The PDK used here is IHP SG13G2 with a modified .lib file: the timing, capacitance and power values were changed, while the .lef, .gds and wire RC files are unchanged. All results below are for the modified .lib, and differ from what the original PDK gives.

`config.mk`:
```
export PLATFORM = ihp-sg13g2
export DESIGN_NAME = ntt_seq_ctrl
export DESIGN_NICKNAME = d
export VERILOG_FILES = /design/src/rtl/ntt_pkg.sv /design/src/rtl/ntt_addr_gen.sv /design/src/rtl/ntt_seq_ctrl.sv
export SDC_FILE = /design/constraint.sdc
export NUM_CORES = 1
export LEC_CHECK = 0
export CAP_MARGIN = 20
export CORE_ASPECT_RATIO = 1.25
export CORE_MARGIN = 22
export CORE_UTILIZATION = 40
export DETAILED_ROUTE_END_ITERATION = 6
export DONT_BUFFER_PORTS = 1
export LIB_FILES = /design/modified/sg13g2_stdcell_typ_1p20V_25C.lib
export SLEW_MARGIN = 20
export SYNTH_ARGS = -nofsm -noshare
export SYNTH_HDL_FRONTEND = slang
export SYNTH_SLANG_ARGS = --single-unit
```
`constraint.sdc`:
```
create_clock -name clk -period 3.55 [get_ports clk]
set_input_delay 0.5325 -clock clk [delete_from_list [all_inputs] [get_ports clk]]
set_output_delay 0.5325 -clock clk [all_outputs]
set_load 0.05 [all_outputs]
```
`src/rtl/ntt_pkg.sv`:
```
// Shared constants and FSM state type for the NTT sequencing controller.
package ntt_pkg;
    localparam int NTT_N    = 256;
    localparam int NTT_LOGN = 8;

    typedef enum logic [1:0] {
        ST_IDLE  = 2'd0,
        ST_RUN   = 2'd1,
        ST_DRAIN = 2'd2,
        ST_DONE  = 2'd3
    } ntt_state_t;
endpackage

```
`src/rtl/ntt_addr_gen.sv`:
```
// Butterfly pair address and twiddle index generation, purely combinational
// from stage, pair counter and transform direction.
module ntt_addr_gen
    import ntt_pkg::*;
#(
    parameter int N    = NTT_N,
    parameter int LOGN = NTT_LOGN
) (
    input  logic [LOGN-1:0] i_stage,
    input  logic [LOGN-2:0] i_pair,
    input  logic            i_mode,
    output logic [LOGN-1:0] o_addr_a,
    output logic [LOGN-1:0] o_addr_b,
    output logic [LOGN-1:0] o_tw_idx
);
    localparam logic [LOGN-1:0] K_MAX = LOGN'(LOGN - 1);
    localparam logic [LOGN-1:0] HALF  = LOGN'(N / 2);
    localparam logic [LOGN-1:0] ONE   = LOGN'(1);

    logic [LOGN-1:0] w_k;
    logic [LOGN-1:0] w_p;
    logic [LOGN-1:0] w_span;
    logic [LOGN-1:0] w_lo_mask;
    logic [LOGN-1:0] w_group;
    logic [LOGN-1:0] w_addr_a;

    // Span is (N/2)>>s going forward and 1<<s going inverse; w_k = log2(span).
    assign w_k       = i_mode ? i_stage : (K_MAX - i_stage);
    assign w_p       = {1'b0, i_pair};
    assign w_span    = ONE << w_k;
    assign w_lo_mask = w_span - ONE;
    assign w_group   = w_p >> w_k;
    // Insert a zero bit at position w_k: group bits move up one, low bits stay.
    assign w_addr_a  = ((w_group << 1) << w_k) | (w_p & w_lo_mask);

    assign o_addr_a = w_addr_a;
    assign o_addr_b = w_addr_a + w_span;
    assign o_tw_idx = (i_mode ? (HALF >> i_stage) : (ONE << i_stage)) + w_group;
endmodule

```
`src/rtl/ntt_seq_ctrl.sv`:
```
// Stage/pair sequencer for an in-place NTT/INTT: issues BRAM reads, drains the
// butterfly pipeline between stages and replays the addresses as writes.
module ntt_seq_ctrl
    import ntt_pkg::*;
#(
    parameter int N      = NTT_N,
    parameter int LOGN   = NTT_LOGN,
    parameter int RD_LAT = 1,
    parameter int BF_LAT = 4
) (
    input  logic            clk,
    input  logic            rst,
    input  logic            start,
    input  logic            mode,
    output logic            busy,
    output logic            done,
    output logic            rd_en,
    output logic [LOGN-1:0] rd_addr_a,
    output logic [LOGN-1:0] rd_addr_b,
    output logic [LOGN-1:0] tw_idx,
    output logic            bf_mode,
    output logic            bf_scale,
    output logic            wr_en,
    output logic [LOGN-1:0] wr_addr_a,
    output logic [LOGN-1:0] wr_addr_b,
    output ntt_state_t      dbg_state
);
    localparam int              D       = RD_LAT + BF_LAT;
    localparam int              DLW     = 2 * LOGN + 1;
    localparam logic [LOGN-2:0] P_LAST  = (LOGN-1)'(N / 2 - 1);
    localparam logic [LOGN-1:0] S_LAST  = LOGN'(LOGN - 1);
    localparam logic [7:0]      DR_LAST = 8'(D - 1);

    ntt_state_t      r_state;
    ntt_state_t      w_next;
    logic [LOGN-1:0] r_stage;
    logic [LOGN-2:0] r_pair;
    logic [7:0]      r_drain;
    logic            r_mode;
    logic [DLW-1:0]  r_dl [D];

    logic            w_run;
    logic [LOGN-1:0] w_addr_a;
    logic [LOGN-1:0] w_addr_b;
    logic [LOGN-1:0] w_tw;

    always_ff @(posedge clk or negedge rst) begin
        if (!rst) r_state <= ST_IDLE;
        else      r_state <= w_next;
    end

    always_comb begin
        w_next = r_state;
        case (r_state)
            ST_IDLE:  if (start) w_next = ST_RUN;
            ST_RUN:   if (r_pair == P_LAST) w_next = ST_DRAIN;
            ST_DRAIN: if (r_drain == DR_LAST) w_next = (r_stage == S_LAST) ? ST_DONE : ST_RUN;
            ST_DONE:  w_next = ST_IDLE;
            default:  w_next = ST_IDLE;
        endcase
    end

    // Pair counter wraps to zero on its own after N/2 issues.
    always_ff @(posedge clk or negedge rst) begin
        if (!rst) begin
            r_stage <= '0;
            r_pair  <= '0;
            r_drain <= '0;
            r_mode  <= 1'b0;
        end else begin
            case (r_state)
                ST_IDLE: begin
                    if (start) begin
                        r_stage <= '0;
                        r_pair  <= '0;
                        r_drain <= '0;
                        r_mode  <= mode;
                    end
                end
                ST_RUN: r_pair <= r_pair + 1'b1;
                ST_DRAIN: begin
                    if (r_drain == DR_LAST) begin
                        r_drain <= '0;
                        if (r_stage != S_LAST) r_stage <= r_stage + 1'b1;
                    end else begin
                        r_drain <= r_drain + 1'b1;
                    end
                end
                default: ;
            endcase
        end
    end

    ntt_addr_gen #(
        .N    (N),
        .LOGN (LOGN)
    ) u_addr_gen (
        .i_stage  (r_stage),
        .i_pair   (r_pair),
        .i_mode   (r_mode),
        .o_addr_a (w_addr_a),
        .o_addr_b (w_addr_b),
        .o_tw_idx (w_tw)
    );

    assign w_run     = (r_state == ST_RUN);
    assign rd_en     = w_run;
    assign rd_addr_a = w_run ? w_addr_a : '0;
    assign rd_addr_b = w_run ? w_addr_b : '0;
    assign tw_idx    = w_run ? w_tw : '0;
    assign bf_scale  = w_run & r_mode & (r_stage == S_LAST);
    assign bf_mode   = r_mode;
    assign busy      = (r_state == ST_RUN) || (r_state == ST_DRAIN);
    assign done      = (r_state == ST_DONE);
    assign dbg_state = r_state;

    // Read strobe and addresses (already zero when idle) replayed D cycles later.
    always_ff @(posedge clk or negedge rst) begin
        if (!rst) begin
            for (int i = 0; i < D; i++) r_dl[i] <= '0;
        end else begin
            r_dl[0] <= {rd_en, rd_addr_a, rd_addr_b};
            for (int i = 1; i < D; i++) r_dl[i] <= r_dl[i-1];
        end
    end

    assign wr_en     = r_dl[D-1][DLW-1];
    assign wr_addr_a = r_dl[D-1][2*LOGN-1:LOGN];
    assign wr_addr_b = r_dl[D-1][LOGN-1:0];
endmodule

```
`ihp-sg13g2_excerpts/config.mk`:
```
# Some lines of ihp-sg13g2/config.mk
# The design's config.mk overrides what is set with ?=.
export DONT_USE_CELLS += \
sg13g2_lgcp_1 \
sg13g2_sighold \
sg13g2_slgcp_1 \
sg13g2_dfrbp_2
export IO_PLACER_V ?= Metal2
export IO_PLACER_H ?= Metal3
export CORE_MARGIN ?= 17.5
export PLACE_DENSITY ?= 0.65
export MIN_ROUTING_LAYER    ?= Metal2
export MAX_ROUTING_LAYER    ?= Metal5
```
`ihp-sg13g2_excerpts/tech.lef`:
```
# Some lines of ihp-sg13g2/lef/sg13g2_tech.lef
LAYER Metal2
  TYPE ROUTING ;
  DIRECTION VERTICAL ;
  PITCH 0.48 ;
  WIDTH 0.20 ;
END Metal2
LAYER Metal3
  TYPE ROUTING ;
  DIRECTION HORIZONTAL ;
  PITCH 0.42 ;
  WIDTH 0.20 ;
END Metal3
LAYER Metal4
  TYPE ROUTING ;
  DIRECTION VERTICAL ;
  PITCH 0.48 ;
  WIDTH 0.20 ;
END Metal4
LAYER Metal5
  TYPE ROUTING ;
  DIRECTION HORIZONTAL ;
  PITCH 0.42 ;
  WIDTH 0.20 ;
END Metal5
# Some lines of ihp-sg13g2/lef/sg13g2_stdcell.lef
SITE CoreSite
  CLASS CORE ;
  SIZE 0.48 BY 3.78 ;
END CoreSite
```
`ihp-sg13g2_excerpts/setRC.tcl`:
```
# Some lines of ihp-sg13g2/setRC.tcl
# kohm/um and pF/um, for estimates until the routed wires are extracted.
set_layer_rc -layer Metal2 -resistance 2.53519E-03 -capacitance 1.69121E-04
set_layer_rc -layer Metal3 -resistance 1.54329E-03 -capacitance 1.82832E-04
set_layer_rc -layer Metal4 -resistance 6.31424E-04 -capacitance 1.66454E-04
set_layer_rc -layer Metal5 -resistance 6.84051E-04 -capacitance 8.57431E-05
set_wire_rc -signal -resistance 2.07259E-03 -capacitance 1.73072E-04
set_wire_rc -clock -resistance 2.48603E-03 -capacitance 1.44812E-04
```
`ihp-sg13g2_excerpts/modified/cells.lib`:
```
/* Modified .lib (not the original IHP SG13G2 values) */
/* An excerpt, not the whole library; the values are the modified ones that the flow read. Cells:
   for some kinds of gate, the type with the most instances after synthesis (run 1). Some cells of
   the worst setup path after synthesis (run 1) are included. Delay tables are given for some arcs
   of that path, cut to the rows and columns near its slews and loads. Of an arc's conditions, only
   those that set its delay on the path are kept. The other tables are samples, cut to their first
   index points. Other cells, attributes and tables are omitted. */
/* /design/modified/sg13g2_stdcell_typ_1p20V_25C.lib (modified) */
library (sg13g2_stdcell_typ_1p20V_25C) {
  delay_model : table_lookup;
  capacitive_load_unit (1,pf);
  leakage_power_unit : "1pW";
  time_unit : "1ns";
  voltage_unit : "1V";
  input_threshold_pct_fall : 50;
  input_threshold_pct_rise : 50;
  nom_voltage : 1.2;
  output_threshold_pct_fall : 50;
  output_threshold_pct_rise : 50;
  slew_lower_threshold_pct_fall : 20;
  slew_lower_threshold_pct_rise : 20;
  slew_upper_threshold_pct_fall : 80;
  slew_upper_threshold_pct_rise : 80;
  power_lut_template (POWER_7x7ds1) {
    variable_1 : input_transition_time;
    variable_2 : total_output_net_capacitance;
  }
  lu_table_template (TIMING_DELAY_7x7ds1) {
    variable_1 : input_net_transition;
    variable_2 : total_output_net_capacitance;
  }
  power_lut_template (passive_POWER_7x1ds1) {
    variable_1 : input_transition_time;
  }
  cell (sg13g2_a221oi_1) {
    area : 14.5152;
    pin (Y) {
      direction : "output";
      function : "!((A1*A2)+(B1*B2)+C1)";
      timing () {
        related_pin : "B1";
        timing_sense : negative_unate;
        timing_type : combinational;
        when : "(A1 * !A2 * B2 * !C1)";
        cell_fall (TIMING_DELAY_7x7ds1) {
          index_1 ("0.0186, 0.0966");
          index_2 ("0.001, 0.0234");
          values ( \
            "0.0406718, 0.125083", \
            "0.0687393, 0.162752" \
          );
        }
      }
    }
    pin (A1) {
      direction : "input";
      capacitance : 0.00358953;
    }
    pin (A2) {
      direction : "input";
      capacitance : 0.00363299;
    }
    pin (B1) {
      direction : "input";
      capacitance : 0.00353868;
    }
    pin (B2) {
      direction : "input";
      capacitance : 0.00365491;
    }
    pin (C1) {
      direction : "input";
      capacitance : 0.00345564;
    }
  }
  cell (sg13g2_a22oi_1) {
    area : 10.8486;
    cell_leakage_power : 66.6552;
    pin (Y) {
      direction : "output";
      function : "!((A1*A2)+(B1*B2))";
      internal_power () {
        related_pin : "B2";
        rise_power (POWER_7x7ds1) {
          index_1 ("0.0186, 0.0966, 0.174");
          index_2 ("0.001, 0.0234");
          values ( \
            "0.00430996, 0.00471694", \
            "0.00386891, 0.00434033", \
            "0.0039562, 0.00430801" \
          );
        }
      }
    }
    pin (A1) {
      direction : "input";
      capacitance : 0.00375537;
    }
    pin (A2) {
      direction : "input";
      capacitance : 0.00374578;
    }
    pin (B1) {
      direction : "input";
      capacitance : 0.00367582;
    }
    pin (B2) {
      direction : "input";
      capacitance : 0.00364862;
    }
  }
  cell (sg13g2_and2_1) {
    area : 9.072;
    cell_leakage_power : 48.1635;
    pin (X) {
      direction : "output";
      function : "(A*B)";
      timing () {
        related_pin : "B";
        timing_sense : positive_unate;
        timing_type : combinational;
        cell_rise (TIMING_DELAY_7x7ds1) {
          index_1 ("0.0186, 0.0966, 0.174");
          index_2 ("0.001, 0.0234");
          values ( \
            "0.0552742, 0.108971", \
            "0.07939, 0.133703", \
            "0.0958308, 0.151078" \
          );
        }
      }
    }
    pin (A) {
      direction : "input";
      capacitance : 0.00231373;
    }
    pin (B) {
      direction : "input";
      capacitance : 0.00230787;
    }
  }
  cell (sg13g2_buf_1) {
    area : 7.2576;
    cell_leakage_power : 38.6109;
    pin (X) {
      direction : "output";
      function : "A";
    }
    pin (A) {
      direction : "input";
      capacitance : 0.00212759;
    }
  }
  cell (sg13g2_buf_8) {
    area : 23.5872;
    pin (X) {
      direction : "output";
      function : "A";
      timing () {
        related_pin : "A";
        timing_sense : positive_unate;
        timing_type : combinational;
        cell_rise (TIMING_DELAY_7x7ds1) {
          index_1 ("0.0186, 0.0966, 0.174, 0.3294");
          index_2 ("0.001, 0.1872");
          values ( \
            "0.0569878, 0.131285", \
            "0.0955521, 0.171049", \
            "0.120642, 0.198141", \
            "0.156921, 0.238973" \
          );
        }
      }
    }
    pin (A) {
      direction : "input";
      capacitance : 0.00805183;
    }
  }
  cell (sg13g2_dfrbpq_1) {
    area : 48.9888;
    cell_leakage_power : 285.889;
    pin (Q) {
      direction : "output";
      function : "IQ";
      timing () {
        related_pin : "CLK";
        timing_sense : non_unate;
        timing_type : rising_edge;
        cell_rise (TIMING_DELAY_7x7ds1) {
          index_1 ("0.0186, 0.0966");
          index_2 ("0.039, 0.0648");
          values ( \
            "0.286062, 0.363681", \
            "0.327385, 0.404618" \
          );
        }
      }
    }
    pin (CLK) {
      direction : "input";
      capacitance : 0.00271429;
      internal_power () {
        rise_power (passive_POWER_7x1ds1) {
          index_1 ("0.0186, 0.0966");
          values ( \
            "0.013919, 0.0134322" \
          );
        }
      }
    }
    pin (D) {
      direction : "input";
      capacitance : 0.00139123;
    }
    pin (RESET_B) {
      direction : "input";
      capacitance : 0.00498493;
    }
    ff (IQ,IQN) {
      clear : "RESET_B'";
      clocked_on : "CLK";
      next_state : "D";
    }
  }
  cell (sg13g2_inv_1) {
    area : 5.4432;
    cell_leakage_power : 39.062;
    pin (Y) {
      direction : "output";
      function : "!(A)";
      timing () {
        related_pin : "A";
        timing_sense : negative_unate;
        timing_type : combinational;
        cell_rise (TIMING_DELAY_7x7ds1) {
          index_1 ("0.0186, 0.0966, 0.174");
          index_2 ("0.001, 0.0234");
          values ( \
            "0.013984, 0.0577299", \
            "0.0270867, 0.0866177", \
            "0.0336323, 0.1095" \
          );
        }
      }
    }
    pin (A) {
      direction : "input";
      capacitance : 0.00338359;
    }
  }
  cell (sg13g2_mux2_1) {
    area : 18.144;
    cell_leakage_power : 145.34;
    pin (X) {
      direction : "output";
      function : "(!S*A0)+(S*A1)";
      timing () {
        related_pin : "A0";
        timing_sense : positive_unate;
        timing_type : combinational;
        cell_rise (TIMING_DELAY_7x7ds1) {
          index_1 ("0.0186, 0.0966, 0.174");
          index_2 ("0.001, 0.0234");
          values ( \
            "0.0482127, 0.0913093", \
            "0.0698852, 0.113185", \
            "0.0846331, 0.128478" \
          );
        }
      }
    }
    pin (A0) {
      direction : "input";
      capacitance : 0.00258591;
    }
    pin (A1) {
      direction : "input";
      capacitance : 0.00268269;
    }
    pin (S) {
      direction : "input";
      capacitance : 0.00469679;
    }
  }
  cell (sg13g2_nand2_1) {
    area : 7.2576;
    cell_leakage_power : 36.5605;
    pin (Y) {
      direction : "output";
      function : "!(A*B)";
      timing () {
        related_pin : "A";
        timing_sense : negative_unate;
        timing_type : combinational;
        cell_rise (TIMING_DELAY_7x7ds1) {
          index_1 ("0.0186, 0.0966");
          index_2 ("0.001, 0.0234");
          values ( \
            "0.020219, 0.0773057", \
            "0.038898, 0.115267" \
          );
        }
      }
    }
    pin (A) {
      direction : "input";
      capacitance : 0.00268391;
    }
    pin (B) {
      direction : "input";
      capacitance : 0.00276965;
    }
  }
  cell (sg13g2_nor2_1) {
    area : 7.2576;
    cell_leakage_power : 55.5587;
    pin (Y) {
      direction : "output";
      function : "!(A+B)";
      internal_power () {
        related_pin : "B";
        rise_power (POWER_7x7ds1) {
          index_1 ("0.0186, 0.0966, 0.174");
          index_2 ("0.001, 0.0234, 0.039");
          values ( \
            "0.00294143, 0.0034916, 0.0034949", \
            "0.00283158, 0.00315806, 0.00320483", \
            "0.0030345, 0.00312893, 0.003154" \
          );
        }
      }
    }
    pin (A) {
      direction : "input";
      capacitance : 0.00273661;
    }
    pin (B) {
      direction : "input";
      capacitance : 0.00262715;
    }
  }
  cell (sg13g2_nor2b_1) {
    area : 9.072;
    pin (Y) {
      direction : "output";
      function : "!(A+!B_N)";
      timing () {
        related_pin : "B_N";
        timing_sense : positive_unate;
        timing_type : combinational;
        cell_rise (TIMING_DELAY_7x7ds1) {
          index_1 ("0.0966, 0.174");
          index_2 ("0.001, 0.0234, 0.039");
          values ( \
            "0.0664203, 0.149301, 0.206045", \
            "0.0800031, 0.162997, 0.219721" \
          );
        }
      }
    }
    pin (A) {
      direction : "input";
      capacitance : 0.00263113;
    }
    pin (B_N) {
      direction : "input";
      capacitance : 0.00203934;
    }
  }
  cell (sg13g2_nor4_1) {
    area : 10.8864;
    pin (Y) {
      direction : "output";
      function : "!(A+B+C+D)";
      timing () {
        related_pin : "D";
        timing_sense : negative_unate;
        timing_type : combinational;
        cell_fall (TIMING_DELAY_7x7ds1) {
          index_1 ("0.0186, 0.0966, 0.174");
          index_2 ("0.001, 0.0234");
          values ( \
            "0.0160355, 0.0483424", \
            "0.03222, 0.0778258", \
            "0.0407895, 0.100027" \
          );
        }
      }
    }
    pin (A) {
      direction : "input";
      capacitance : 0.00268807;
    }
    pin (B) {
      direction : "input";
      capacitance : 0.0027027;
    }
    pin (C) {
      direction : "input";
      capacitance : 0.0026751;
    }
    pin (D) {
      direction : "input";
      capacitance : 0.00254933;
    }
  }
  cell (sg13g2_o21ai_1) {
    area : 9.072;
    cell_leakage_power : 78.5168;
    pin (Y) {
      direction : "output";
      function : "!((A1+A2)*B1)";
      timing () {
        related_pin : "A1";
        timing_sense : negative_unate;
        timing_type : combinational;
        cell_rise (TIMING_DELAY_7x7ds1) {
          index_1 ("0.0186, 0.0966, 0.174");
          index_2 ("0.001, 0.0234, 0.039");
          values ( \
            "0.0380997, 0.127467, 0.188661", \
            "0.0543485, 0.145938, 0.207293", \
            "0.0649139, 0.161746, 0.223325" \
          );
        }
      }
    }
    pin (A1) {
      direction : "input";
      capacitance : 0.00377614;
    }
    pin (A2) {
      direction : "input";
      capacitance : 0.00374147;
    }
    pin (B1) {
      direction : "input";
      capacitance : 0.00359479;
    }
  }
  cell (sg13g2_or2_1) {
    area : 9.072;
    cell_leakage_power : 47.1069;
    pin (X) {
      direction : "output";
      function : "(A+B)";
      timing () {
        related_pin : "A";
        timing_sense : positive_unate;
        timing_type : combinational;
        cell_rise (TIMING_DELAY_7x7ds1) {
          index_1 ("0.0186, 0.0966, 0.174");
          index_2 ("0.001, 0.0234, 0.039");
          values ( \
            "0.0450934, 0.0978728, 0.132619", \
            "0.0748243, 0.128022, 0.162811", \
            "0.0939976, 0.147891, 0.182647" \
          );
        }
      }
    }
    pin (A) {
      direction : "input";
      capacitance : 0.00232062;
    }
    pin (B) {
      direction : "input";
      capacitance : 0.00215929;
    }
  }
  cell (sg13g2_xnor2_1) {
    area : 14.5152;
    cell_leakage_power : 75.9591;
    pin (Y) {
      direction : "output";
      function : "!(A^B)";
    }
    pin (A) {
      direction : "input";
      capacitance : 0.00494718;
    }
    pin (B) {
      direction : "input";
      capacitance : 0.00447771;
    }
  }
  cell (sg13g2_xor2_1) {
    area : 14.5152;
    pin (X) {
      direction : "output";
      function : "(A^B)";
      timing () {
        related_pin : "B";
        timing_sense : positive_unate;
        timing_type : combinational;
        when : "!A";
        cell_rise (TIMING_DELAY_7x7ds1) {
          index_1 ("0.0186, 0.0966, 0.174");
          index_2 ("0.001, 0.0234, 0.039");
          values ( \
            "0.047161, 0.128109, 0.184097", \
            "0.0668909, 0.149207, 0.205669", \
            "0.0803048, 0.162669, 0.219124" \
          );
        }
      }
    }
    pin (A) {
      direction : "input";
      capacitance : 0.00505584;
    }
    pin (B) {
      direction : "input";
      capacitance : 0.00451934;
    }
  }
}
```
Results with the modified .lib:
### After elaboration in Yosys (flattened, before gate mapping)

Cells that the tools add are included.

* multipliers: 0
* reductions and logical operators: 9
* shift-type cells: 5
* bitwise operators: 4
* order comparisons: 0
* multiplexer cells: 18
* $add $sub $neg: 7
* div/mod/pow operators: 0
* equal/unequal tests: 11

Operator list (count)
* $mux 8: 9
* $pmux 8 s2: 2
* $add 8x1->8 const B: 2
* $add 8x8->8: 2
* $eq 8x3->1 const B: 2
* $shl 1x8->8 const A: 2
* $pmux 7 s2: 1
* $and 7x8->8: 1
* $mux 2: 4
* $ne 8x3->1 const B: 1
* $or 8x8->8: 1
* $pmux 2 s4: 1
* $shl 8x8->8: 1
* $shr 7x8->8: 1
* $shr 8x8->8 const A: 1
* $sub 3x8->8 const A: 1
* $sub 8x1->8 const B: 1
* $add 7x1->7 const B: 1
* $eq 7x7->1 const B: 1
* $mux 7: 1
* $ne 2x2->1 const B: 3
* $reduce_and 2->1: 3
* $eq 2x2->1 const B: 2
* $reduce_and 4->1: 1
* 7 further kinds: 9

* input port bits: 4
* flip-flop bits (word level): 111
* logic and storage cells: 64
* bits in read-only memories: 0
* RAM bits: 0
* bits in latches: 0
* memories: 0

### Logic depth before layout (Yosys ltp)

Gate-level depths: netlist (run 1).

* word-level depth: 8
* mapped depth: 9
* gate-level depth less buffers: 7

### Hierarchy

Synthesis (run 1) repeated with hierarchy kept, for this count alone.

* cell total of the unflattened synthesis: 460
* area total of the unflattened synthesis: 8895.4 um^2

Modules (own cells, without submodules)
* ntt_seq_ctrl: area each 7224.6 um^2, instances 1, sequential area each 5437.8 um^2, cells each 298
* ntt_addr_gen: area each 1670.8 um^2, instances 1, sequential area each 0.0 um^2, cells each 162

### Worst setup path after synthesis (run 1)

OpenSTA, ideal clock, no wires.

* path type: register to output
* from: register r_mode (netlist: bf_mode)
* to: output rd_addr_b[4]
* data arrival time: 1375 ps
* path buffers: 2
* setup slack: 1642 ps
* data required time: 3017 ps
* stages on the path, launching flop included: 10
* cell sequence: dfrbpq_1 > buf_8 > buf_8 > xor2_1 > nor2b_1 > and2_1 > nor4_1 > a22oi_1 > a221oi_1 > nor3_1

* word-level cells in the longest chain between the ends: 7
* elaborated cells between the ends (all ways): 9
* classes of those cells: add/sub: 2; shift: 3; mux: 2; bitwise: 2

Ends and longest elaborated chain
* start: declaration: RTL line ntt_seq_ctrl.sv:39 `logic r_mode;`
* start signal: assignment: RTL line ntt_seq_ctrl.sv:77 `r_mode <= mode;`
* $mux 8 *: RTL line ntt_addr_gen.sv:28 `assign w_k = i_mode ? i_stage : (K_MAX - i_stage);`
* $shl 1x8->8: RTL line ntt_addr_gen.sv:30 `assign w_span = ONE << w_k;`
* $sub 8x1->8: RTL line ntt_addr_gen.sv:31 `assign w_lo_mask = w_span - ONE;`
* $and 7x8->8: RTL line ntt_addr_gen.sv:34 `assign w_addr_a = ((w_group << 1) << w_k) | (w_p & w_lo_mask);`
* $or 8x8->8: RTL line ntt_addr_gen.sv:34
* $add 8x8->8 *: RTL line ntt_addr_gen.sv:37 `assign o_addr_b = w_addr_a + w_span;`
* $mux 8 *: RTL line ntt_seq_ctrl.sv:109 `assign rd_addr_b = w_run ? w_addr_b : '0;`
* end: declaration: RTL line ntt_seq_ctrl.sv:19 `output logic [LOGN-1:0] rd_addr_b,`

Mark *: on every way between the ends. The rest lies on a longest branch, timed or not.

### Worst setup path in the final report (run 1)

Ends and elaborated chain as after synthesis.

### The excerpt's cells in the synthesized netlist (run 1)

Instances and area
* dfrbpq_1: count 111, area 5437.8 um^2
* nor2_1: count 46, area 333.8 um^2
* nand2_1: count 43, area 312.1 um^2
* buf_1: count 32, area 232.2 um^2
* o21ai_1: count 30, area 272.2 um^2
* a22oi_1: count 29, area 314.6 um^2
* inv_1: count 26, area 141.5 um^2
* nor2b_1: count 15, area 136.1 um^2
* and2_1: count 12, area 108.9 um^2
* mux2_1: count 11, area 199.6 um^2
* xnor2_1: count 7, area 101.6 um^2
* or2_1: count 7, area 63.5 um^2
* xor2_1: count 5, area 72.6 um^2
* nor4_1: count 5, area 54.4 um^2
* buf_8: count 3, area 70.8 um^2
* a221oi_1: count 3, area 43.5 um^2
* types not in the excerpt (13): count 101, area 1068.7 um^2
* all cells: count 486, area 8963.9 um^2

### Slew, load and delay along the worst setup path after synthesis (run 1)

OpenSTA, ideal clock, no wires.

* path type: register to output
* launch clock arrival: 0.0000 ns

Arc by arc
* dfrbpq_1: pins CLK -> Q, edge in and out rise -> rise, slew at the input 0.0000 ns, load 0.0582 pF, cell delay 0.3340 ns, output arrival 0.3340 ns
* buf_8: pins A -> X, edge in and out rise -> rise, slew at the input 0.2619 ns, load 0.0251 pF, cell delay 0.1515 ns, output arrival 0.4855 ns
* buf_8: pins A -> X, edge in and out rise -> rise, slew at the input 0.0380 ns, load 0.0355 pF, cell delay 0.0804 ns, output arrival 0.5659 ns
* xor2_1: pins B -> X, edge in and out rise -> rise, slew at the input 0.0325 ns, load 0.0276 pF, cell delay 0.1469 ns, output arrival 0.7128 ns
* nor2b_1: pins B_N -> Y, edge in and out rise -> rise, slew at the input 0.1593 ns, load 0.0024 pF, cell delay 0.0824 ns, output arrival 0.7953 ns
* and2_1: pins B -> X, edge in and out rise -> rise, slew at the input 0.0357 ns, load 0.0053 pF, cell delay 0.0709 ns, output arrival 0.8662 ns
* nor4_1: pins D -> Y, edge in and out rise -> fall, slew at the input 0.0279 ns, load 0.0037 pF, cell delay 0.0220 ns, output arrival 0.8882 ns
* a22oi_1: pins A2 -> Y, edge in and out fall -> rise, slew at the input 0.0296 ns, load 0.0035 pF, cell delay 0.0716 ns, output arrival 0.9598 ns
* a221oi_1: pins B1 -> Y, edge in and out rise -> fall, slew at the input 0.0622 ns, load 0.0055 pF, cell delay 0.0744 ns, output arrival 1.0342 ns
* nor3_1: pins B -> Y, edge in and out fall -> rise, slew at the input 0.0887 ns, load 0.0514 pF, cell delay 0.3411 ns, output arrival 1.3753 ns

* data arrival time: 1.3753 ns
* data required time: 3.0175 ns
* setup slack: 1.6422 ns

Results with the modified .lib:
==> results of run 1 <==
## worst max-delay path by stage
stage / start / endpoint / slack, ps / cells past startpoint
final: bf_mode$_DFFE_PN0P_ / rd_addr_b[4] / 990 / 9
after global routing: bf_mode$_DFFE_PN0P_ / rd_addr_b[4] / 810 / 9
after CTS: bf_mode$_DFFE_PN0P_ / rd_addr_b[4] / 960 / 9
after detailed placement: bf_mode$_DFFE_PN0P_ / rd_addr_b[4] / 1300 / 9
after global placement: r_stage[5]$_DFFE_PN0P_ / rd_addr_b[6] / 1360 / 8
after floorplan: bf_mode$_DFFE_PN0P_ / rd_addr_b[4] / 1640 / 9
## power by group through the flow
stage          Sequential [mW]  Combinational [mW]  Clock (mW)
3_5_place_dp              2.93                1.31           0
3_3_place_gp              2.93                1.30           0
4_1_cts                   2.91                1.31        1.38
2_1_floorplan             2.82                1.23           0
6_report                  2.90                1.31        1.35
5_1_grt                   2.93                1.43        1.42
## flip-flops by register name (all words and copies together) (netlist names)
register / cells
bf_mode: 1
r_stage: 8
r_dl: 68
wr_addr_a: 8
wr_en: 1
r_pair: 7
dbg_state: 2
r_drain: 8
wr_addr_b: 8
## layer usage
layer   routed length [um]  global-route usage, %  vias up
Metal4                1160                  0.491        2
Metal5                  12                      0        -
Metal3                5360                   7.02      178
Metal2                8150                   15.3     1515
Metal1                   -                      -     1726
## cells by family after synthesis
group | count (synthesis) | synth area share [%]
mux | 11 | 2.23
compound gates | 98 | 11.2
simple gates | 184 | 17.8
buf+inv | 70 | 6.23
flops | 111 | 60.7
xor+xnor | 12 | 1.94
## worst max-delay path: cells and delay by family (launching register included)
family / cells / cell delay, ps
flops: 1 / 370
compound gates: 3 / 300
simple gates: 4 / 670
buf+inv: 2 / 380
## layout by cell type, fill, tap and decap left out, types with 16 or more instances in the layout
master / n
o21ai_1: 30
nand3_1: 16
buf_16: 16
a21oi_1: 24
inv_1: 26
nand2_1: 43
a22oi_1: 29
dfrbpq_1: 111
nor2_1: 46
buf_1: 28
## cell type report
type	count	area (sq um)	share of cell area [%]
clock buffers	18	758	7.98
inverters	26	142	1.49
flip-flops and latches	111	5440	57.2
repair buffers	28	203	2.14
multi-input cells	305	2970	31.2
## stage by stage
| step | cells | area (sq um) | hold slack [ps] |
|---|---|---|---|
| final | 488 | 9510 | 203 |
| after CTS | 488 | 9510 | 186 |
| after global placement | 470 | 8750 | 199 |
| after detailed placement | 470 | 8750 | 199 |
| after floorplan | 486 | 8960 | 199 |
| after global routing | 488 | 9510 | 182 |
==> impl_metrics.py, run 1 <==
metrics = {
    "sta": {
        "setup_ws_ps": 991,
        "fin_crit_ps": 2560,
        "setup_tns_ps": 0,
        "setup_viol": 0,
        "finalHoldViolCount": 0,
        "maxSlewHeadroom_pct": 80.1,
        "worstMarginPinSlew_ps": 499,
        "period_share_pct": 72.1,
        "skew_ps": 5.67,
        "drv_slew": 0,
        "timing.fmax_ghz": 0.391,
        "rsz0062_at_grt": "no",
        "drv_fanout": 1,
    },
    "setup_path": {
        "worst_setup_path_end_kind": "output port",
        "max_stage_delay_ps": 390,
        "cp.arrival_ps": 2030,
        "reg2reg_from": "bf_mode$_DFFE_PN0P_",
        "worst-endpoint-required_ps": 3020,
        "r2r_end": "r_dl[77]$_DFF_PN0_",
        "critPathLaunchType": "flop",
        "crit_type": "reg -> out",
        "cp_cell_sequence": "buf_1, nor2b_1, buf_1, a22oi_1, nor2_1, nor4_1, a22oi_1, a221oi_1, nor3_1",
        "critPathMaxFanout": 7,
        "ff2ff_path_depth": 9,
        "critPathSlowestCell": "nor3_1",
        "rrSetupSlack_ps": 1530,
    },
    "drt": {
        "drtIter0Drc": 212,
        "wl_per_cell_um": 30.1,
        "first_pass_iters": 4,
        "postRouteAntennaNets": 0,
        "avgViaCountPerCell": 7.01,
        "vias": 3421,
        "drt_wl_total_mm": 14.7,
        "route.detailed.drc": 0,
    },
    "synth": {
        "ys_dominant_reg_cell": "dfrbpq_1",
        "yosysTopAreaCell": "dfrbpq_1",
        "yosysMostFrequentCell": "dfrbpq_1",
        "synth_nets": 490,
        "yosys_warnings": 1,
        "yosysSeqAreaShare_pct": 60.7,
        "synth_common_cells": "dfrbpq_1, nor2_1, nand2_1",
        "netlist_area_sq_mm": 0.00896,
        "synth.distinct_cells": 29,
        "syn_avg_cell_area_sq_um": 18.4,
        "synth.top_cell.area_share_pct": 60.7,
        "ys_ff_latch": 111,
        "synthTopCellsByArea": "dfrbpq_1, nor2_1, a22oi_1",
        "syn_inst": 486,
    },
    "layout": {
        "antenna_cells": 0,
        "nNetsFinal": 493,
        "syn2layout_area_growth_pct": 6.07,
        "fillCellCount": 1282,
        "utilization_pct": 42.8,
        "drive_gt1_share_pct": 4.10,
    },
    "grt": {
        "grtUsageTotal_pct": 5.44,
        "antenna_found_initial": 0,
        "grt_max_degree": 112,
        "grt_pass1_wl_mm": 22.8,
        "first_global_vias": 3222,
        "grt_overflow": 0,
    },
    "min_path": {
        "hold_end": "r_dl[51]$_DFF_PN0_",
        "min_from": "r_dl[68]$_DFF_PN0_",
        "hold_class": "reg -> reg",
        "whs_path_depth": 0,
    },
    "power": {
        "power.total_mw": 5.57,
        "irDropWorstVdd_uv": 4820,
        "powerDensity_mw_per_mm2": 585,
        "p_int_mw": 4.20,
        "p_clk_share_pct": 24.3,
        "switching_power_mw": 1.36,
        "p_leak_nw": 492,
        "p_seq_share_pct": 52.1,
        "combPwrFrac_pct": 23.6,
        "p_sw_share_pct": 24.5,
    },
    "floorplanning": {
        "die_w_um": 178,
        "die_area_sq_mm": 0.0376,
        "taps": 0,
        "core-area_sq_mm": 0.0222,
        "die_h_um": 211,
        "initial_utilization_pct": 40.4,
        "ios": 52,
        "rows": 44,
    },
    "status": {
        "status": "finished with violations",
        "violations": "fanout limit",
    },
    "placement": {
        "place.gp.congestion": 0.515,
        "dp_slack_ps": 1300,
        "dp_hpwl_mm": 10.8,
        "io_buffers": 0,
    },
    "clock_tree": {
        "cts_max_path_buffers": 2,
        "numCtsBuffers": 17,
        "cts_tree": "built",
        "cts_sinks": 111,
        "htreeDepth": 4,
        "cts_hold_buf": 0,
        "clock_latency_ps": 290,
        "postCtsSetupBuffers": 0,
        "path_clk_slew_ps": 30,
        "post_cts_resized": 0,
        "cts_root_buffer": "buf_8",
    },
    "run": {
        "max_cap_viol_count": 0,
    },
}
Power figures use the tool's default switching activity.
==> inputs of run 2 (changes only) <==
clock period = 2.64 ns   (was 3.55 ns; I/O delays follow)
Results with the modified .lib:
==> run 2 against run 1 <==
Compared with the run above:
- the flow still finishes with violations (fanout limit)
- wire length is 0.97% lower
- highest routed layer is now Metal4
- die area did not move
- sequential power is 34% higher
- cell area is 0.97% higher
- clock power is 33% higher
- via count is 0.64% lower
- sequential share of layout area fell by 0.55 points
- combinational power increased by 39%
- critical path depth shrank 1
- worst setup slack worse by 650 ps
- sequential cell count is the same
- count of clock-buffer cells in the layout unchanged
- largest cell class unchanged
==> impl_metrics.py, run 2 (synthesis gave the netlist of run 1 again) <==
metrics = {
    "layout": {
        "drive_gt1_share_pct": 5.44,
        "syn2layout_area_growth_pct": 7.10,
        "largest_reg_flops": 68,
        "layout_commonest_cell": "dfrbpq_1",
        "most-common-layout-cells": "dfrbpq_1, nor2_1, nand2_1",
        "utilization_pct": 43.3,
        "design_area_sq_mm": 0.00960,
        "regMostFlops": "r_dl",
        "nNetsFinal": 501,
        "antenna_cells": 0,
    },
    "drt": {
        "drtIter0Drc": 209,
        "wl_per_cell_um": 29.3,
        "route.detailed.drc": 0,
        "first_pass_iters": 4,
        "vias": 3399,
        "avgViaCountPerCell": 6.85,
        "drt_wl_total_mm": 14.5,
        "postRouteAntennaNets": 0,
    },
    "setup_path": {
        "worst-endpoint-required_ps": 2240,
        "cp_common_cell": "buf_1",
        "rrSetupSlack_ps": 730,
        "critPathLaunchType": "flop",
        "crit_family": "buffers and inverters",
        "critPathMaxFanout": 8,
        "cp_cell_sequence": "buf_1, buf_1, inv_1, mux2_1, and2_1, nand2_1, or2_1, a21oi_1",
        "reg2reg_from": "r_stage[1]$_DFFE_PN0P_",
        "r2r_end": "r_dl[69]$_DFF_PN0_",
        "cp.arrival_ps": 1910,
        "max_stage_delay_ps": 400,
        "ff2ff_path_depth": 8,
        "worst_setup_path_end_kind": "output port",
        "critPathSlowestCell": "a21oi_1",
        "path_buf_inv": 3,
        "crit_type": "reg -> out",
    },
    "grt": {
        "grt_pass1_wl_mm": 22.4,
        "grtUsageTotal_pct": 5.39,
        "grt_max_degree": 112,
        "grt_overflow": 0,
        "antenna_found_initial": 0,
        "first_global_vias": 3129,
    },
    "sta": {
        "worstMarginPinSlew_ps": 520,
        "setup_viol": 0,
        "skew_ps": 12.0,
        "drv_fanout": 1,
        "rsz0062_at_grt": "no",
        "maxSlewHeadroom_pct": 79.3,
        "timing.fmax_ghz": 0.435,
        "fin_crit_ps": 2300,
        "finalHoldViolCount": 0,
        "drv_slew": 0,
        "period_share_pct": 87.2,
        "setup_tns_ps": 0,
    },
    "floorplanning": {
        "taps": 0,
        "die_area_sq_mm": 0.0376,
        "die_w_um": 178,
        "ios": 52,
        "die_h_um": 211,
        "rows": 44,
        "initial_utilization_pct": 40.4,
        "core-area_sq_mm": 0.0222,
    },
    "clock_tree": {
        "path_clk_slew_ps": 30,
        "htreeDepth": 4,
        "postCtsSetupBuffers": 0,
        "numCtsBuffers": 17,
        "cts_hold_buf": 0,
        "cts_tree": "built",
        "cts_root_buffer": "buf_8",
        "clock_latency_ps": 300,
        "post_cts_resized": 0,
        "cts_sinks": 111,
        "cts_max_path_buffers": 2,
    },
    "status": {
        "violations": "fanout limit",
        "status": "finished with violations",
    },
    "power": {
        "irDropWorstVdd_uv": 6800,
        "powerDensity_mw_per_mm2": 783,
        "p_leak_nw": 487,
    },
    "min_path": {
        "min_from": "mode",
        "hold_class": "in -> reg",
        "hold_end": "bf_mode$_DFFE_PN0P_",
        "whs_path_depth": 1,
    },
    "run": {
        "max_cap_viol_count": 0,
    },
    "placement": {
        "dp_hpwl_mm": 10.9,
        "io_buffers": 0,
        "place.gp.congestion": 0.493,
        "placed_area_sq_mm": 0.00884,
    },
}
-- run 2: cell count changes in the layout (fill, tap and decap cells not counted) --
cell   previous run  this run
buf_4             0         4
buf_2             1         4
buf_1            28        29
-- run 2: worst max-delay path by stage --
stage | slack, ps | startpoint | endpoint | cells after the start
finish | 340 | r_stage[1]$_DFFE_PN0P_ | rd_addr_b[1] | 8
global route | 150 | r_stage[0]$_DFFE_PN0P_ | rd_addr_b[4] | 9
floorplan | 870 | bf_mode$_DFFE_PN0P_ | rd_addr_b[4] | 9
CTS | 320 | r_stage[1]$_DFFE_PN0P_ | rd_addr_a[1] | 8
global placement | 680 | r_stage[1]$_DFFE_PN0P_ | rd_addr_b[1] | 8
detailed placement | 660 | r_stage[1]$_DFFE_PN0P_ | rd_addr_a[1] | 8
-- run 2: where the power goes --
part | internal, mW | switching (mW) | total (mW)
Combinational | 0.645 | 1.18 | 1.82
Sequential | 3.67 | 0.226 | 3.89
Clock | 1.38 | 0.423 | 1.80
Total | 5.69 | 1.83 | 7.52
-- run 2: worst register-to-register path, stage by stage (launching register included) --
cell	delay, ps
dfrbpq_1	250
buf_1	160
buf_1	200
inv_1	120
mux2_1	140
and2_1	110
nand2_1	120
or2_1	120
a21oi_1	400
-- run 2: cell type report --
cell class	instances	area (sq um)
fillers	1295	12600
flip-flops and latches	111	5440
multi-input cells	305	2970
clock buffers	18	758
repair buffers	36	296
inverters	26	142
-- run 2: metrics by stage --
step	total power [mW]	worst slack [ps]	std cells	hold WS [ps]
after floorplan	5.44	869	486	199
after global placement	5.72	682	478	199
after detailed placement	5.75	665	478	199
after CTS	7.56	323	496	163
after global routing	7.79	154	496	141
final	7.52	339	496	191
-- run 2: layer usage --
layer	routed length (um)	track usage (%)	vias up	part of all wire [%]
Metal5	0	0	-	0
Metal4	1120	0.479	0	7.7
Metal3	5230	6.82	157	36
Metal2	8200	15.3	1497	56
Metal1	-	-	1745	-
==> inputs of run 3 (changes only) <==
clock period = 2.2 ns   (was 2.64 ns; I/O delays follow)
Results with the modified .lib:
==> run 3 against run 2 <==
Compared with the run above:
- the flow still finishes with violations (fanout limit)
- sequential power up 20%
- critical path depth up 1
- first-iteration DRC count up 32%
- register-to-register slack worse by 210 ps
- cell count up 2.4%
- critical path type unchanged
- via count up 4.1%
- non-clock buffer count up 12
- cell area up 2.0%
- worst setup slack worse by 210 ps
- critical endpoint is now rd_addr_b[7]
==> impl_metrics.py, run 3 (synthesis gave the netlist of run 1 again) <==
metrics = {
    "sta": {
        "setup_viol": 0,
        "fin_crit_ps": 2070,
        "whs_ps": 128,
        "setup_ws_ps": 133,
        "period_share_pct": 93.9,
        "worstMarginPinSlew_ps": 481,
        "timing.fmax_ghz": 0.484,
        "maxSlewHeadroom_pct": 80.8,
        "setup_tns_ps": 0,
        "finalHoldViolCount": 0,
        "rsz0062_at_grt": "yes",
        "drv_fanout": 1,
        "drv_slew": 0,
        "skew_ps": 12.0,
    },
    "clock_tree": {
        "cts_max_path_buffers": 2,
        "numCtsBuffers": 17,
        "cts_sinks": 111,
        "htreeDepth": 4,
        "clock_latency_ps": 290,
        "postCtsSetupBuffers": 0,
        "cts_tree": "built",
        "cts_root_buffer": "buf_8",
        "cts_hold_buf": 0,
        "path_clk_slew_ps": 30,
        "post_cts_resized": 0,
    },
    "floorplanning": {
        "die_h_um": 211,
        "taps": 0,
        "initial_utilization_pct": 40.4,
        "die_w_um": 178,
        "core-area_sq_mm": 0.0222,
        "rows": 44,
        "ios": 52,
        "die_area_sq_mm": 0.0376,
    },
    "grt": {
        "antenna_found_initial": 0,
        "grt.busiest_layer": "Metal2",
        "metal3_usage_pct": 7.09,
        "grt_overflow": 0,
        "metal4_usage_pct": 0.239,
        "grt_pass1_wl_mm": 23.1,
        "metal2_usage_pct": 15.4,
        "grt_max_degree": 112,
        "first_global_vias": 3323,
        "grtUsageTotal_pct": 5.45,
    },
    "setup_path": {
        "worst_setup_path_end_kind": "output port",
        "reg2reg_from": "r_stage[2]$_DFFE_PN0P_",
        "crit_end": "rd_addr_b[7]",
        "critPathLaunchType": "flop",
        "rrSetupSlack_ps": 520,
        "crit_start": "r_stage[2]$_DFFE_PN0P_",
        "critPathMaxFanout": 8,
        "r2r_end": "r_dl[75]$_DFF_PN0_",
        "crit_type": "reg -> out",
        "worst-endpoint-required_ps": 1870,
        "cp.arrival_ps": 1740,
        "ff2ff_path_depth": 9,
    },
    "layout": {
        "design_area_sq_mm": 0.00979,
        "fin_cells": 508,
        "antenna_cells": 0,
        "fillCellCount": 1283,
        "largest_reg_flops": 68,
        "multi_input_comb_area_sq_mm": 0.00298,
        "register_area_sq_mm": 0.00544,
        "drive_gt1_share_pct": 6.69,
        "regMostFlops": "r_dl",
        "most-common-layout-cells": "dfrbpq_1, nor2_1, nand2_1",
        "layout_commonest_cell": "dfrbpq_1",
        "utilization_pct": 44.1,
        "syn2layout_area_growth_pct": 9.21,
        "nNetsFinal": 513,
    },
    "power": {
        "irDropWorstVdd_uv": 10400,
        "p_seq_share_pct": 50.9,
        "power.total_mw": 9.19,
        "switching_power_mw": 2.25,
        "p_sw_share_pct": 24.5,
        "p_clk_share_pct": 23.8,
        "p_leak_nw": 481,
        "powerDensity_mw_per_mm2": 938,
        "p_int_mw": 6.94,
        "combPwrFrac_pct": 25.4,
    },
    "drt": {
        "route.detailed.drc": 0,
        "drtIter0Drc": 276,
        "postRouteAntennaNets": 0,
        "avgViaCountPerCell": 6.97,
        "first_pass_iters": 4,
        "wl_per_cell_um": 29.6,
        "vias": 3539,
        "drt_wl_total_mm": 15.1,
    },
    "placement": {
        "dp_slack_ps": 368,
        "placed_area_sq_mm": 0.00901,
        "io_buffers": 0,
        "dp_hpwl_mm": 11.0,
        "place.gp.congestion": 0.513,
        "dp.cells": 490,
    },
    "min_path": {
        "hold_class": "in -> reg",
    },
    "status": {
        "status": "finished with violations",
        "violations": "fanout limit",
    },
    "run": {
        "max_cap_viol_count": 0,
    },
}
## run 3: cell count changes in the layout (fill, tap and decap cells not counted)
cell / previous run / this run
buf_2: 4 / 7
nor4_1: 5 / 4
buf_8: 1 / 8
buf_4: 4 / 0
buf_1: 29 / 35
nor4_2: 2 / 3
## run 3: worst min path at each step
stage,start,to,slack (ps),depth (start not counted)
after floorplan,r_dl[34]$_DFF_PN0_,r_dl[17]$_DFF_PN0_,200,0
after global placement,r_dl[31]$_DFF_PN0_,wr_addr_a[6]$_DFF_PN0_,200,0
after detailed placement,r_dl[76]$_DFF_PN0_,r_dl[59]$_DFF_PN0_,200,0
after CTS,mode,bf_mode$_DFFE_PN0P_,110,1
after global routing,mode,bf_mode$_DFFE_PN0P_,90,1
final,mode,bf_mode$_DFFE_PN0P_,130,1
## run 3: power groups by stage
stage	logic [mW]	registers, mW	clock network (mW)
2_1_floorplan	1.98	4.55	0
3_3_place_gp	2.28	4.70	0
3_5_place_dp	2.31	4.71	0
4_1_cts	2.32	4.68	2.22
5_1_grt	2.51	4.71	2.28
6_report	2.33	4.67	2.18
## run 3: layout make-up
cell class                      instances  share of cell area (%)
Clock buffer                           18                    7.75
Inverter                               26                    1.45
Multi-Input combinational cell        305                    30.4
Sequential cell                       111                    55.5
Timing Repair Buffer                   48                    4.84
## run 3: worst max-delay path, cell delays in order, from the launching register on
cell and delay, ps:
dfrbpq_1 250, buf_1 150, nor2b_1 60, buf_1 140
a22oi_1 170, nor2b_1 50, nor4_2 150, nand2_1 80
a22oi_1 100, a21oi_1 300
## run 3: layer usage
| metal | wire (um) | vias up |
|---|---|---|
| Metal5 | 0 | - |
| Metal2 | 8610 | 1600 |
| Metal3 | 5560 | 170 |
| Metal4 | 886 | 0 |
| Metal1 | - | 1769 |
